### src/rtl/delay_sum_beamformer.sv
// ---------------------------------------------------------------------------
// delay_sum_beamformer
//
// Four-microphone delay-and-sum beamformer. Each mic feeds a circular history
// buffer of DEPTH samples sharing one write pointer. For every accepted
// sample, the sample that is d_k accepted-samples old is picked per mic. The
// four picks are registered in stage 1 and summed with sign extension in
// stage 2. Latency is two cycles, and the design accepts one sample per cycle.
//
// Optional feature: define BEAM_AVERAGE_EN to output the four-sample average
// (sum arithmetically shifted right by 2) instead of the full sum.
//
// Parameters
//   SAMPLE_WIDTH  mic sample width, two's complement
//   DEPTH         history samples per mic (power of two)
//
// Ports
//   clk_in            system clock, rising edge
//   rst_in            asynchronous active-high reset
//   sample_valid_in   one new sample per mic this cycle
//   mic_1_in..4       signed mic samples
//   delay_1_in..4     per-mic delay in samples (clamped to DEPTH-1)
//   sum_out           signed beamformed sample, SAMPLE_WIDTH+2 bits
//   sum_valid_out     one-cycle strobe marking sum_out valid
// ---------------------------------------------------------------------------
module delay_sum_beamformer #(
  parameter int SAMPLE_WIDTH = 16,
  parameter int DEPTH        = 16
) (
  input  logic                           clk_in,
  input  logic                           rst_in,
  input  logic                           sample_valid_in,
  input  logic signed [SAMPLE_WIDTH-1:0] mic_1_in,
  input  logic signed [SAMPLE_WIDTH-1:0] mic_2_in,
  input  logic signed [SAMPLE_WIDTH-1:0] mic_3_in,
  input  logic signed [SAMPLE_WIDTH-1:0] mic_4_in,
  input  logic        [7:0]              delay_1_in,
  input  logic        [7:0]              delay_2_in,
  input  logic        [7:0]              delay_3_in,
  input  logic        [7:0]              delay_4_in,
  output logic signed [SAMPLE_WIDTH+1:0] sum_out,
  output logic                           sum_valid_out
);

  localparam int SW = SAMPLE_WIDTH;
  localparam int OW = SAMPLE_WIDTH + 2;
  localparam int AW = (DEPTH > 1) ? $clog2(DEPTH) : 1;
  localparam logic [7:0] MAX_D = 8'(DEPTH - 1);

  // Out-of-range delays saturate to the oldest stored sample.
  function automatic logic [AW-1:0] f_clamp(input logic [7:0] d);
    if (d > MAX_D) return AW'(DEPTH - 1);
    else           return d[AW-1:0];
  endfunction

  function automatic logic signed [OW-1:0] f_scale(input logic signed [OW-1:0] s);
`ifdef BEAM_AVERAGE_EN
    return s >>> 2;
`else
    return s;
`endif
  endfunction

  logic signed [SW-1:0] w_mic [4];
  logic        [AW-1:0] w_dly [4];
  logic signed [SW-1:0] w_sel [4];
  logic signed [OW-1:0] w_sum_p1;

  logic        [AW-1:0] r_wr_ptr;
  logic signed [SW-1:0] r_hist [4][DEPTH];
  logic signed [SW-1:0] r_samp_p1 [4];
  logic                 r_vld_p1;

  assign w_mic[0] = mic_1_in;
  assign w_mic[1] = mic_2_in;
  assign w_mic[2] = mic_3_in;
  assign w_mic[3] = mic_4_in;
  assign w_dly[0] = f_clamp(delay_1_in);
  assign w_dly[1] = f_clamp(delay_2_in);
  assign w_dly[2] = f_clamp(delay_3_in);
  assign w_dly[3] = f_clamp(delay_4_in);

  // Zero delay forwards the incoming sample because it is not yet stored.
  // Otherwise the entry d slots behind the write pointer holds the sample
  // accepted d valid cycles ago. Pointer subtraction wraps modulo DEPTH.
  always_comb begin
    for (int k = 0; k < 4; k++) begin
      w_sel[k] = '0;
      if (w_dly[k] == '0) w_sel[k] = w_mic[k];
      else                w_sel[k] = r_hist[k][r_wr_ptr - w_dly[k]];
    end
  end

  // ---- stage 0 -> 1: history write and tap selection ----
  always_ff @(posedge clk_in or posedge rst_in) begin
    if (rst_in) begin
      r_wr_ptr <= '0;
      r_vld_p1 <= 1'b0;
      for (int k = 0; k < 4; k++) begin
        r_samp_p1[k] <= '0;
        for (int i = 0; i < DEPTH; i++) r_hist[k][i] <= '0;
      end
    end else begin
      r_vld_p1 <= sample_valid_in;
      if (sample_valid_in) begin
        r_wr_ptr <= r_wr_ptr + 1'b1;
        for (int k = 0; k < 4; k++) begin
          r_hist[k][r_wr_ptr] <= w_mic[k];
          r_samp_p1[k]        <= w_sel[k];
        end
      end
    end
  end

  always_comb begin
    w_sum_p1 = '0;
    for (int k = 0; k < 4; k++)
      w_sum_p1 = w_sum_p1 + {{2{r_samp_p1[k][SW-1]}}, r_samp_p1[k]};
  end

  // ---- stage 1 -> 2: sum and output register ----
  always_ff @(posedge clk_in or posedge rst_in) begin
    if (rst_in) begin
      sum_out       <= '0;
      sum_valid_out <= 1'b0;
    end else begin
      sum_valid_out <= r_vld_p1;
      if (r_vld_p1) sum_out <= f_scale(w_sum_p1);
    end
  end

endmodule

### config.mk
export PLATFORM = ihp-sg13g2
export DESIGN_NAME = delay_sum_beamformer
export DESIGN_NICKNAME = d
export VERILOG_FILES = /design/src/rtl/delay_sum_beamformer.sv
export SDC_FILE = /design/constraint.sdc
export NUM_CORES = 2
export LEC_CHECK = 0
export BUFFER_PORTS_ARGS = -buffer_cell sg13g2_buf_2
export CAP_MARGIN = 15
export CORE_MARGIN = 24
export CORE_UTILIZATION = 60
export CTS_BUF_LIST = sg13g2_buf_2
export DETAILED_ROUTE_END_ITERATION = 7
export PLACE_DENSITY_LB_ADDON = 0.08
export SLEW_MARGIN = 20
export SYNTH_ARGS = -nofsm -noshare
export SYNTH_HDL_FRONTEND = slang
export SYNTH_SLANG_ARGS = --single-unit
### constraint.sdc
create_clock -name clk_in -period 25.4 [get_ports clk_in]
set_input_delay 5.08 -clock clk_in [delete_from_list [all_inputs] [get_ports clk_in]]
set_output_delay 5.08 -clock clk_in [all_outputs]
set_load 0.005 [all_outputs]
== Yosys cells after proc, flatten, opt, wreduce, memory -nomap -nowiden ==
Cells that the tools add are included.
Word-level totals
  output and inout port bits: 19
  flip-flop bits (word level): 1112
  logic and storage cells: 126
  bits of input ports: 99
Cells by class
  bitwise gates (word level): 5
  $add $sub $neg: 8
  muxes and demuxes: 26
  order comparisons: 10
  reductions and logical operators: 5
Operator list (number)
  bitwise mux 256 bit: 4
  binary-select mux 16 bit (select 4 bit): 4
  two-way mux 16 bit: 13
  demux 16 bit (select 4 bit): 1
  > comparator 8 x 4 -> 1 bit (second input constant): 4
  >= comparator 5 bit (second input constant): 5
  NOT 4 -> 5 bit: 5
  adder 17 x 16 -> 18 bit: 1
  adder 18 bit: 1
  adder 16 x 16 -> 17 bit: 1
  logical NOT 4 bit: 4
  two-way mux 4 bit: 4
  subtractor 4 bit: 4
  less-than comparator 5 x 1 -> 1 bit (second input constant): 1
  adder 4 x 1 -> 4 bit (second input constant): 1
  logical AND 1 bit: 1

== Longest topological paths before layout ==
  depth in word-level cells: 8
  mapped depth: 21
  mapped depth without buffers: 15

== Worst setup path before layout ==
Ideal clock, no wire load.
  path type: in2reg
  from: input delay_4_in[7]
  to: register r_samp_p1[0] (netlist bit)
  path buffers: 4
  arrival: 7.110 ns
  setup time: 0.128 ns
  data required time: 25.272 ns
  setup slack: 18.162 ns
  stages on the path: 17
  cells stage by stage: or4_1 -> buf_1 -> a21oi_1 -> nor2_1 -> a221oi_1 -> buf_1 -> a21oi_1 -> o21ai_1 -> o21ai_1 -> a22oi_1 -> xor2_1 -> buf_1 -> buf_2 -> mux4_1 -> nor2b_1 -> a21oi_1 -> a21oi_1
On the way
  cells in the longest elaborated chain, start to end: 8
  elaborated cells between the ends (all ways): 9
  classes of those cells: add/sub: 1; order compare: 1; mux: 5; bitwise: 1; reduce/logical: 1
Ends and longest elaborated chain
  from (decl): RTL line 40  | input logic [7:0] delay_4_in,
  > comparator 8 x 4 -> 1 bit *: RTL line 52  | if (d > MAX_D) return AW'(DEPTH - 1);
  two-way mux 4 bit *: RTL line 52
  subtractor 4 bit: RTL line 90  | else w_sel[k] = r_hist[k][r_wr_ptr - w_dly[k]];
  NOT 4 -> 5 bit (not written as such): RTL line 90
  binary-select mux 16 bit (select 4 bit): RTL line 90
  two-way mux 16 bit (not written as such) (2 in a row): RTL line 90
  two-way mux 16 bit *: RTL line 89  | if (w_dly[k] == '0) w_sel[k] = w_mic[k];
  to (signal, indexed assignment): RTL line 109  | r_samp_p1[k] <= w_sel[k];
  to (decl): RTL line 71  | logic signed [SW-1:0] r_samp_p1 [4];
Every way passes the cells marked *; elsewhere a longest branch is shown, timed or not. The select of a mux whose other input is x is not followed.
A chain may end at the register's enable or synchronous reset.

== Worst setup path in the final report ==
  from: input delay_3_in[5]
  to: register r_samp_p1[17] (netlist bit)
On the way
  cells in the longest elaborated chain, start to end: 8
  elaborated cells between the ends (all ways): 9
  classes of those cells: add/sub: 1; order compare: 1; mux: 5; bitwise: 1; reduce/logical: 1
Ends and longest elaborated chain
  from (decl): RTL line 39  | input logic [7:0] delay_3_in,
  > comparator 8 x 4 -> 1 bit *: RTL line 52
  two-way mux 4 bit *: RTL line 52
  subtractor 4 bit: RTL line 90
  NOT 4 -> 5 bit (not written as such): RTL line 90
  binary-select mux 16 bit (select 4 bit): RTL line 90
  two-way mux 16 bit (not written as such) (2 in a row): RTL line 90
  two-way mux 16 bit *: RTL line 89
Marked as above.

==> results.md <==
* Crit-path max FO at 8
* R2r setup slk at 21.29 ns
* Cell Pwr Density at 75.4 mW/mm²
* Worst min path class: reg2reg
* Clk buf depth at 4
* Mean Syn Cell Area at 26.1 µm²
* Nets at 4,404
* Clk pwr share at 0.094
* Worst setup path class: in2reg
* Critical path endpoint: r_samp_p1[17]
* Distinct cells, synth at 33
* Vias in the first global route at 35,800
* IO buf count at 117
* Metal2 usage at 0.294
* Via count at 33,100
* Seq pwr share at 0.505
* Final min period at 7.97 ns
* Share of cells above drive strength 1 at 0.106
* R2R Path End: r_samp_p1[36]
* CTS H-Tree Depth at 6
* Routed WL at 200 mm
* Crit share post-route at 0.314
* Status: complete, but fails checks
* P_int at 5.57 mW
* Setup crit end kind: flop
* Clock transition at path regs at 0.06 ns
* Synth-to-layout area growth at 6.15%
* First-pass GRT wire length at 295 mm
* Simple-Gate Fraction of Synth Area at 0.0311
* CTS sink cnt at 1,112
* Yosys warnings at 1
* Gr busiest metal: Metal2
* Mapped Area at 0.0962 mm²
* Clock Skew at 0.0372 ns
* Tapcells at 0
* Global-route total usage across every layer at 0.126
* RePlAce Congestion at 0.511
* Final setup viols at 0
* Comb pwr share at 0.401
* Placed inst area at 0.0984 mm²
* Setup TNS at 0 ns
* Post-DR wirelength/cell at 45.3 µm
* Worst slew margin at 0.579
* Critical path launch point: delay_3_in[5]
* Die outline area at 0.201 mm²
* Post-synth top flop: dfrbpq_1
* Core Region at 0.159 mm²
* Max-fanout violation count at 1
* Die Y at 448 µm
* Syn_nets at 3,779
* Metal4 usage at 0.00330
* Root Driver: buf_2
* CTS tree: built
* Least-Margin Pin Slew at 1.06 ns
* Hold-fix buffers, CTS at 0
* Skew-Pair Late Insertion Delay at 0.79 ns
* Post_cts resized at 0
* Row Count at 105
* Initial antenna violation count at 1
* Largest family of logic cells by synthesized area: multiplexers
* # IOs at 118
* GR Util Metal3 at 0.214
* DP HPWL at 145 mm
* Congestion Overflow GR at 0
* Setup slack after layout at 17.43 ns
* MaxCap Viol Count at 0
* Clock buffer count from CTS at 334
* Initial DRT Pass Iterations at 5
* Postcts setup bufs at 0
* Finished Cell Area at 0.102 mm²
* Pleak at 4220 nW
* Xor/xnor share of the synthesized area at 0.0157
* CP required at 26.03 ns
* Post-Synthesis Cells at 3,680
* Die X at 448 µm
* Max Slew Vio Count at 0
* Starting Density at 0.606
* Post-route ant nets at 0
* Sw Ratio at 0.277
* Worst vdd ir at 11.9 mV
* Failing checks: fanout limit
* Place WS at 16.64 ns
* Final Util at 0.643
* Worst Reg-to-Reg Cells at 16
* Highest clock rate at 126 MHz
* Worst R2R Start: r_wr_ptr[1]
* Post-synthesis mux area share at 0.323
* Final Hold Viols at 0
* Net Sw Power at 2.13 mW
* Register area share after synthesis at 0.566
* Largest net degree at the start of global routing at 17
* Number of remaining DRC errors at 0
* RSZ-0062 raised after global routing: false
* Arrival @ worst endpoint at 8.60 ns
* Crit start category: input pin
* #FFs+latches synth at 1,112
* Iteration-0 DRC Markers at 1,873
* Via density at 7.47
* Compound-cell area share of the yosys netlist at 0.0276
[power groups by stage]
stage                     Combinational, mW  Clock (mW)  Sequential [mW]
after floorplan                        2.48           0             3.95
final                                  3.09       0.725             3.89
after detailed placement               3.06           0             3.92
after CTS                              3.08       0.708             3.89
after global placement                 3.00           0             3.89
after global routing                   3.30       0.791             3.94
[cells in the final DEF (no fill, tap or decap), types with 11 or more instances in the layout]
cell	netlist	layout
nor2b_1	65	65
nand2_1	63	63
inv_1	33	141
inv_2	0	11
nand3_1	13	13
xnor2_1	84	84
and2_1	14	14
a221oi_1	14	14
mux4_1	320	320
buf_1	414	610
or2_1	12	12
a21o_1	16	16
o21ai_1	70	70
nor3_1	17	17
mux2_1	1042	1042
dfrbpq_1	1112	1112
xor2_1	20	20
buf_2	16	454
a21oi_1	167	167
nor2_1	128	128
[metrics by stage]
step                instances  hold slack (ns)  power [mW]
finish                   4427            0.305        7.70
CTS                      4426            0.309        7.67
global route             4427            0.332        8.03
global placement         3969            0.288        6.89
floorplan                3680            0.191        6.43
detailed placement       3969            0.292        6.98
[registers in the layout, summed over array words and instances (netlist names)]
| register | flops |
|---|---|
| r_hist | 1024 |
| r_samp_p1 | 64 |
| sum_out | 18 |
| r_wr_ptr | 4 |
| r_vld_p1 | 1 |
| sum_valid_out | 1 |
[worst max-delay path, stage by stage]
cell	delay, ns
buf_2	0.06
or4_1	0.28
nor2_1	0.09
xnor2_1	0.50
buf_1	0.37
buf_1	0.36
buf_1	0.37
buf_1	0.28
buf_1	0.40
mux4_1	0.34
mux4_1	0.20
nor2b_1	0.09
a21oi_1	0.09
a21oi_1	0.07
[cells by family (layout without fill, tap and decap cells)]
family / Yosys count / in the layout
xor gates and xnor gates: 104 / 104
other: 0 / 1
and+or+nand+nor: 355 / 355
DFF: 1112 / 1112
AOI/OAI and AO/OA: 276 / 276
buffers and inverters: 471 / 1217
muxes: 1362 / 1362
[cell usage after synthesis (16+ instances only)]
master / instances / area share
o21ai_1: 70 / 0.0066
nor2_1: 128 / 0.0097
inv_1: 33 / 0.0019
buf_2: 16 / 0.0015
nand2_1: 63 / 0.0048
xnor2_1: 84 / 0.013
dfrbpq_1: 1112 / 0.57
a21oi_1: 167 / 0.016
nor2b_1: 65 / 0.0061
a21o_1: 16 / 0.0021
buf_1: 414 / 0.031
xor2_1: 20 / 0.0030
mux4_1: 320 / 0.13
mux2_1: 1042 / 0.20
nor3_1: 17 / 0.0016
[how the worst min path moves through the flow]
stage | slack [ns] | startpoint | end | cells after the start
after CTS | 0.31 | sum_out[13] | sum_out[13] | 2
after global routing | 0.33 | r_hist[488] | r_hist[488] | 1
after global placement | 0.29 | sum_out[4] | sum_out[4] | 2
after floorplan | 0.19 | r_vld_p1 | sum_valid_out | 0
final | 0.30 | sum_out[13] | sum_out[13] | 2
after detailed placement | 0.29 | sum_out[13] | sum_out[13] | 2
[per-layer routing]
layer / routed length, µm / share of wire / vias to the layer above
Metal1: - / - / 15900
Metal2: 101000 / 0.51 / 16500
Metal5: 63 / 0.00031 / -
Metal3: 94200 / 0.47 / 631
Metal4: 4930 / 0.025 / 4
[layout make-up]
type | instances | area [µm²]
inverter | 33 | 180
antenna | 1 | 5.44
clock buffer | 337 | 3060
fill | 7046 | 56700
timing repair buffer | 727 | 5490
clock inverter | 120 | 679
sequential | 1112 | 54500
multi-input combinational | 2097 | 38300
Power figures use the tool's default switching activity.
